**src/rtl/patch_loader.sv**
```systemverilog
// Packs an 8-bit pixel byte stream into LANES-byte RAM words and writes them
// to consecutive (wrapping) addresses starting at a latched base address.

module patch_lane (
    input  logic       clk,
    input  logic       rst,
    input  logic       we,
    input  logic [7:0] d,
    output logic [7:0] q
);
    always_ff @(posedge clk or posedge rst) begin
        if (rst)     q <= '0;
        else if (we) q <= d;
    end
endmodule

module patch_loader #(
    parameter int LANES = 12,
    parameter int AW    = 11
) (
    input  logic               clk,
    input  logic               rst,
    input  logic               start,
    input  logic [AW-1:0]      base_addr,
    input  logic [AW-1:0]      num_words,
    input  logic               s_valid,
    input  logic [7:0]         s_data,
    output logic               s_ready,
    output logic               wea,
    output logic [AW-1:0]      addra,
    output logic [8*LANES-1:0] din,
    output logic               busy,
    output logic               done
);
    localparam int            LW        = (LANES > 1) ? $clog2(LANES) : 1;
    localparam logic [LW-1:0] LAST_LANE = LW'(LANES - 1);

    typedef enum logic [1:0] {IDLE, COLLECT, WRITE, DONE} state_t;

    state_t                 state, state_nxt;
    logic [AW-1:0]          base_q, num_q, word_cnt;
    logic [LW-1:0]          lane_cnt;
    logic [LANES-1:0]       lane_we;
    logic [LANES-1:0][7:0]  lane_q;
    logic                   xfer, last_xfer, start_ok, last_word;

    assign start_ok  = (state == IDLE) && start;
    assign xfer      = s_valid && s_ready;
    assign last_xfer = xfer && (lane_cnt == LAST_LANE);
    assign last_word = (word_cnt + AW'(1)) == num_q;

    always_comb begin
        state_nxt = state;
        s_ready   = 1'b0;
        busy      = 1'b1;
        done      = 1'b0;
        case (state)
            IDLE: begin
                busy = 1'b0;
                if (start)
                    state_nxt = (num_words == '0) ? DONE : COLLECT;
            end
            COLLECT: begin
                s_ready = 1'b1;
                if (last_xfer) state_nxt = WRITE;
            end
            WRITE:   state_nxt = last_word ? DONE : COLLECT;
            DONE: begin
                done      = 1'b1;
                state_nxt = IDLE;
            end
            default: state_nxt = IDLE;
        endcase
    end

    // wea/addra are loaded on the last byte so they line up with the WRITE cycle.
    always_ff @(posedge clk or posedge rst) begin
        if (rst) begin
            state    <= IDLE;
            base_q   <= '0;
            num_q    <= '0;
            word_cnt <= '0;
            lane_cnt <= '0;
            wea      <= 1'b0;
            addra    <= '0;
        end else begin
            state <= state_nxt;
            wea   <= last_xfer;
            if (start_ok) begin
                base_q   <= base_addr;
                num_q    <= num_words;
                word_cnt <= '0;
                lane_cnt <= '0;
            end
            if (xfer)
                lane_cnt <= last_xfer ? '0 : lane_cnt + LW'(1);
            if (last_xfer)
                addra <= base_q + word_cnt;
            if (state == WRITE)
                word_cnt <= word_cnt + AW'(1);
        end
    end

    for (genvar k = 0; k < LANES; k++) begin : g_lane
        assign lane_we[k] = xfer && (lane_cnt == LW'(k));
        patch_lane u_lane (
            .clk (clk),
            .rst (rst),
            .we  (lane_we[k]),
            .d   (s_data),
            .q   (lane_q[k])
        );
    end

    assign din = lane_q;
endmodule
```
**config.mk**
```make
export PLATFORM = ihp-sg13g2
export DESIGN_NAME = patch_loader
export DESIGN_NICKNAME = d
export VERILOG_FILES = /design/src/rtl/patch_loader.sv
export SDC_FILE = /design/constraint.sdc
export NUM_CORES = 1
export LEC_CHECK = 0
export ABC_AREA = 1
export BUFFER_PORTS_ARGS = -buffer_cell sg13g2_buf_2
export CAP_MARGIN = 20
export CORE_MARGIN = 30
export CORE_UTILIZATION = 54
export DETAILED_ROUTE_END_ITERATION = 8
export PLACE_DENSITY = 0.91
export SLEW_MARGIN = 25
export SYNTH_ARGS = -nofsm -noshare
export SYNTH_HDL_FRONTEND = slang
export SYNTH_SLANG_ARGS = --single-unit
```
**constraint.sdc**
```tcl
create_clock -name clk -period 3.1 [get_ports clk]
set_input_delay 0 -clock clk [delete_from_list [all_inputs] [get_ports clk]]
set_output_delay 0 -clock clk [all_outputs]
set_load 0.05 [all_outputs]
```
==> flow_summary_export.csv, run 1 <==
group,metric,value,unit
timing,tightest_slew,0.348,ns
route,wl_per_cell,31.3,microns
timing,slew_headroom,0.861,
clock_network,cts_buffers,49,
setup_path,max_stage_delay,0.28,ns
route,dr.pass1.iters,4,
setup_path,reg2reg_slack,1.40,ns
finish,synthToLayoutAreaGrowth,31.1,%
setup_path,slowest_stage,"dfrbpq_1",
worst_hold_path,min_path_type,"primary input to flip-flop",
grt,grt_pass1_wl,42000,microns
timing,slew_viol_final,0,
finish,nets,933,
floorplan,fp.dieH,206,microns
timing,tns,0,ns
synthesis,avgSynthCellArea,18.0,sq um
outcome,outcome,"finished, violations left",
floorplan,rows,38,
clock_network,cts.sinks,147,
place,dpl_worst_slack,1.48,ns
grt,grt_usage,0.0885,
clock_network,h-tree-depth,5,
synthesis,ys_ff_latch,147,
grt,grt_max_degree,17,
pwr,ir_worst_vdd,8.00,mV
synthesis,yosysWarnings,1,
synthesis,seq_area_frac_synth,0.625,
synthesis,yosysUniqueCellTypes,27,
grt,grt_overflow,0,
clock_network,post-cts-setup-buffers,0,
timing,drv_fanout,1,
pwr,power_per_cell_area,549,mW/mm^2
timing,timing.final.crit_period,1.70,ns
floorplan,coreArea,0.0209,sq mm
finish,layoutNonFillerInstCount,910,
route,drc,0,
floorplan,start_util,0.551,
finish,n_antenna_cell,0,
clock_network,clkTransAtPathRegs,0.03,ns
floorplan,tap_cells,0,
timing,rsz0062_at_grt,"no",
route,drt-initial-drc-count,431,
timing,setup_viol,0,
timing,fin_crit_sh,0.550,
grt,grt_pass1_vias,5471,
timing,max_freq,587,MHz
timing,final_hold_viol_count,0,
clock_network,cts_tree,"done",
outcome,violations,"fanout limit",
timing,fin_skew,0.00753,ns
route,via_per_inst,6.17,
place,place.gp.congestion,0.549,
synthesis,synth_cells,640,
synthesis,syn_nets,674,
clock_network,clock_tree.root_cell,"buf_8",
route,ant_nets,0,
floorplan,fp.dieW,206,microns
setup_path,crit_path_start_kind,"flip-flop",
floorplan,io_pins,145,
setup_path,worstSetupPathType,"flip-flop to flip-flop",
clock_network,cts_max_path_buffers,3,
finish,final_cell_mix,"175 x nand2_1, 147 x dfrbpq_1, 144 x buf_2, 127 x o21ai_1, 63 x buf_1",
floorplan,die_area,0.0425,sq mm
setup_path,path_cells,"nand3_1 -> nor2_2 -> nand2_2 -> nor2_2 -> nand2_2 -> nor3_2 -> nand2_1 -> xor2_1 -> xnor2_1 -> nand3_1 -> a21oi_2",
finish,final_common_cell,"nand2_1",
synthesis,synth_area,0.0115,sq mm
finish,fill_cells,866,
clock_network,clock_latency,0.37,ns
route,drt-total-wl,28500,microns
setup_path,cp_data_required_time,3.35,ns
place,io_buffers,144,
place,dp_hpwl,19900,microns
setup_path,end_kind,"flip-flop",
timing,fin_ws,1.40,ns
grt,grt_antenna_before_repair,0,
timing,holdWs,0.187,ns
setup_path,arrival,1.95,ns
setup_path,path_max_fanout,8,
setup_path,crit_buf_inv,0,
finish,layout-drive-gt1-share,0.232,
place,place_inst,815,
pwr,p_leak,494,nW
run,cap_violations,0,
route,vias,5616,
setup_path,crit_family,"simple AND/OR/NAND/NOR gates",
-- cells by family after synthesis --
kind of cell    synth area share
mux                       0.0189
simple gates               0.162
compound gates             0.111
buf+inv                   0.0466
xor+xnor                  0.0365
flops                      0.625
-- final timing paths --
path                                        from                     end  cells after the start
min in group asynchronous                    rst  g_lane[10].u_lane.q[6]                      3
min reg2reg                g_lane[3].u_lane.q[6]   g_lane[3].u_lane.q[6]                      2
min                                 base_addr[9]               base_q[9]                      4
max in group asynchronous                    rst               base_q[2]                      7
max reg2reg                          word_cnt[0]                state[1]                     11
max                                  word_cnt[0]                state[1]                     11
-- cell type report --
type,count,area (sq um),area share
Clock buffer,49,1500,0.0996
Clock inverter,13,70.8,0.00468
Inverter,45,247,0.0163
Multi-Input combinational cell,416,3780,0.250
Sequential cell,147,7200,0.477
Timing Repair Buffer,240,2300,0.152
-- flip-flops by register name, indices dropped and copies added (netlist names) --
name / cells
num_q: 11
word_cnt: 11
base_q: 11
g_lane.u_lane.q: 96
state: 2
lane_cnt: 4
addra: 11
wea: 1
-- routing by layer --
metal,global-route usage,wire (microns),part of all wire,vias up
Metal5,0,0,0,-
Metal4,0.00715,1700,0.060,2
Metal2,0.234,15400,0.54,2631
Metal1,-,-,-,2738
Metal3,0.126,11400,0.40,245
-- report_power, final --
part	total (mW)	internal, mW	switching (mW)
Clock	2.22	1.54	0.682
Combinational	2.25	0.661	1.59
Sequential	3.82	3.53	0.283
-- tightest hold or removal path, delay by kind of cell --
kind | cells | cell delay [ns]
AO/OA/AOI/OAI | 1 | 0.04
buffers and inverters | 2 | 0.44
AND/OR/NAND/NOR | 1 | 0.04
-- synthesized netlist by cell type --
library cell / n / area [sq um]
a22oi_1: 2 / 21.7
nor2_2: 2 / 21.8
mux2_1: 12 / 218
nor3_2: 5 / 81.6
nand3_1: 11 / 99.8
o21ai_1: 127 / 1150
a21oi_2: 1 / 14.5
nand4_1: 1 / 10.9
nand2_2: 9 / 98.0
nor2_1: 12 / 87.1
nand2b_1: 9 / 81.6
buf_8: 1 / 23.6
inv_2: 1 / 7.26
nor2b_1: 3 / 27.2
xor2_1: 9 / 131
inv_1: 44 / 240
nor4_1: 3 / 32.7
buf_2: 2 / 18.1
dfrbpq_1: 147 / 7200
xnor2_1: 20 / 290
and2_1: 2 / 18.1
buf_1: 28 / 203
nand2_1: 175 / 1270
nor3_1: 1 / 9.07
nand3b_1: 2 / 25.4
buf_16: 1 / 45.4
a21oi_1: 10 / 90.7
-- per-stage QoR --
stage / util / power, mW / cell area [sq um]
final: 0.723 / 8.29 / 15100
after global routing: 0.723 / 8.60 / 15100
after detailed placement: 0.622 / 6.02 / 13000
after global placement: 0.622 / 5.94 / 13000
after CTS: 0.723 / 8.28 / 15100
after floorplan: - / 5.32 / 11500
-- repair_timing --
action / in CTS / in global routing
resized for setup: 0 / 0
hold buffers: 33 / 0
endpoints found under the hold margin: 62 / 0
Note: power is estimated with default switching activity, not from simulation.
==> inputs of run 2 (changes only) <==
--- a/config.mk
+++ b/config.mk
@@ -5,13 +5,13 @@
 export SDC_FILE = /design/constraint.sdc
 export NUM_CORES = 1
 export LEC_CHECK = 0
-export ABC_AREA = 1
+export ABC_AREA = 0
 export BUFFER_PORTS_ARGS = -buffer_cell sg13g2_buf_2
 export CAP_MARGIN = 20
 export CORE_MARGIN = 30
-export CORE_UTILIZATION = 54
+export CORE_UTILIZATION = 50
 export DETAILED_ROUTE_END_ITERATION = 8
-export PLACE_DENSITY = 0.91
+export PLACE_DENSITY = 0.88
 export SLEW_MARGIN = 25
 export SYNTH_ARGS = -nofsm -noshare
 export SYNTH_HDL_FRONTEND = slang
==> constraint.sdc (replaced) <==
create_clock -name clk -period 1.5 [get_ports clk]
set_input_delay 0 -clock clk [delete_from_list [all_inputs] [get_ports clk]]
set_output_delay 0 -clock clk [all_outputs]
set_load 0.05 [all_outputs]
==> run 2 against run 1 <==
Effect of this change:
- the run still ends with fanout limit unresolved
- via count down 8.2%
- sequential cell count unchanged
- maximum frequency up 24%
- largest cell class unchanged
- critical path type unchanged
==> flow_summary_export.csv, run 2 <==
group,metric,value,unit
outcome,outcome,"finished, violations left",
outcome,violations,"fanout limit",
synthesis,post-synth-top-area-fraction,0.593,
route,drt-initial-drc-count,186,
timing,fin_skew,0.0195,ns
clock_network,cts_tree,"done",
finish,top_register,"g_lane.u_lane.q",
finish,final_cell_mix,"148 x buf_2, 147 x dfrbpq_1, 120 x mux2_1, 71 x buf_1, 42 x o21ai_1",
clock_network,clock_latency,0.38,ns
route,dr.pass1.iters,4,
floorplan,start_util,0.504,
timing,slew_viol_final,0,
route,ant_nets,0,
setup_path,arrival,1.61,ns
place,place.gp.congestion,0.583,
timing,tightest_slew,0.277,ns
setup_path,crit_path_start_kind,"flip-flop",
finish,largest_reg_flops,96,
pwr,p_leak,675,nW
grt,grt_usage,0.0784,
place,dp_hpwl,20700,microns
setup_path,cp_data_required_time,1.73,ns
timing,fin_ws,0.124,ns
synthesis,ys_ff_latch,147,
synthesis,yosys_most_used_dff,"dfrbpq_1",
synthesis,synth_commonest_cells,"147 x dfrbpq_1, 120 x mux2_1, 42 x o21ai_1",
timing,holdWs,0.195,ns
setup_path,path_max_fanout,7,
synthesis,yosys-top-cells-area,"dfrbpq_1 59%, mux2_1 18%, o21ai_1 3.1%, xnor2_1 2.8%, nand2_1 2.0%",
timing,fin_crit_sh,0.918,
place,io_buffers,144,
setup_path,path_cells,"buf_1 -> nand2_1 -> a221oi_1 -> or3_1 -> buf_1 -> a21o_1 -> o21ai_1 -> xnor2_1 -> o21ai_1",
synthesis,syn_nets,588,
pwr,ir_worst_vdd,13.9,mV
place,dpl_worst_slack,0.0902,ns
route,vias,5156,
setup_path,max_stage_delay,0.19,ns
finish,synthToLayoutAreaGrowth,29.4,%
grt,grt_pass1_vias,5168,
floorplan,die_area,0.0466,sq mm
finish,fill_cells,1024,
synthesis,yosysWarnings,1,
finish,nets,843,
floorplan,fp.dieW,216,microns
timing,final_hold_viol_count,0,
route,drt-total-wl,27900,microns
floorplan,coreArea,0.0241,sq mm
timing,rsz0062_at_grt,"no",
timing,setup_viol,0,
worst_hold_path,min_path_type,"primary input to flip-flop",
finish,final_common_cell,"buf_2",
setup_path,critical_path_depth,9,
synthesis,synth_area,0.0121,sq mm
synthesis,avgSynthCellArea,21.9,sq um
timing,slew_headroom,0.890,
setup_path,slowest_stage,"dfrbpq_1",
route,drc,0,
run,cap_violations,0,
synthesis,yosysUniqueCellTypes,33,
clock_network,cts.sinks,147,
worst_hold_path,min_delay_path_depth,3,
timing,max_freq,727,MHz
finish,layout-drive-gt1-share,0.252,
setup_path,worstSetupPathType,"flip-flop to flip-flop",
timing,drv_fanout,1,
synthesis,synth_most_common_cell,"dfrbpq_1",
timing,timing.final.crit_period,1.38,ns
clock_network,clkTransAtPathRegs,0.02,ns
synthesis,synth_cells,554,
grt,grt_pass1_wl,40400,microns
floorplan,tap_cells,0,
setup_path,crit_buf_inv,2,
route,via_per_inst,6.29,
clock_network,cts_buffers,49,
synthesis,synth_top_cell_by_area,"dfrbpq_1",
grt,grt_antenna_before_repair,0,
synthesis,seq_area_frac_synth,0.593,
grt,grt_overflow,0,
floorplan,rows,41,
clock_network,h-tree-depth,5,
clock_network,clock_tree.root_cell,"buf_8",
grt,grt_max_degree,17,
pwr,power_per_cell_area,1220,mW/mm^2
setup_path,crit_family,"compound AO/OA/AOI/OAI gates",
timing,tns,0,ns
setup_path,reg2regPathDepth,9,
clock_network,cts_max_path_buffers,3,
route,wl_per_cell,34.1,microns
finish,n_antenna_cell,0,
setup_path,end_kind,"flip-flop",
floorplan,fp.dieH,216,microns
floorplan,io_pins,145,
finish,final_util,0.651,
-- run 2: cell types whose count changed after synthesis, moves of 5 or more --
cell,previous run,this run
nand2_1,175,34
mux2_1,12,120
o21ai_1,127,42
inv_1,44,9
nor2_1,12,28
buf_2,2,13
nand2_2,9,0
or2_1,0,7
a21o_1,0,6
a21oi_1,10,15
nor4_1,3,8
-- run 2: final timing paths --
check,from,end,slack [ns]
setup / recovery,word_cnt[2],addra[5],0.12
hold / removal,base_addr[10],base_q[10],0.19
setup reg to reg,word_cnt[2],addra[5],0.12
hold reg to reg,addra[5],addra[5],0.29
max in group asynchronous,rst,base_q[4],0.66
min in group asynchronous,rst,g_lane[9].u_lane.q[1],0.30
-- run 2: power by group --
part / switching, mW / internal [mW]
combinational: 3.86 / 2.22
clock: 1.38 / 3.19
sequential: 0.836 / 7.67
total: 6.08 / 13.1
-- run 2: metal layers --
metal   track usage  wire length, microns  up-vias
Metal1            -                     -     2549
Metal2        0.205                 15400     2475
Metal3        0.116                 11800      130
Metal4      0.00220                   775        2
Metal5            0                     7        -
-- run 2: kinds of logic (layout without fill, tap and decap cells) --
kind of cell    Yosys count  after routing  share of synthesized area
compound gates           70             70                     0.0564
simple gates            126            126                     0.0910
xor+xnor                 32             32                     0.0383
buf+inv                  59            325                     0.0416
mux                     120            120                      0.179
flops                   147            147                      0.593
-- run 2: area by class of cell --
class | instances | area [sq um] | area share
inverter | 10 | 58.1 | 0.00370
timing repair buffer | 253 | 2420 | 0.154
clock buffer | 49 | 1500 | 0.0958
multi-input combinational | 348 | 4450 | 0.283
sequential | 147 | 7200 | 0.459
clock inverter | 13 | 70.8 | 0.00451
-- run 2: repair_timing --
| item | in CTS | in global routing |
|---|---|---|
| setup endpoints to repair | 0 | 13 |
| resized for setup | 0 | 3 |
| hold buffers | 33 | 0 |
| hold endpoints to repair | 67 | 0 |
| setup buffers | 0 | 1 |
-- run 2: tightest hold or removal path, cell delays in order --
cell,delay (ns)
dlygate4sd3_1,0.34
buf_2,0.07
mux2_1,0.08
-- run 2: per-stage QoR --
step	cells	instance area [sq um]	power [mW]
after global routing	820	15700	19.8
final	820	15700	19.2
after detailed placement	724	13600	14.5
after global placement	724	13600	14.2
after CTS	819	15700	19.2
after floorplan	554	12100	12.7
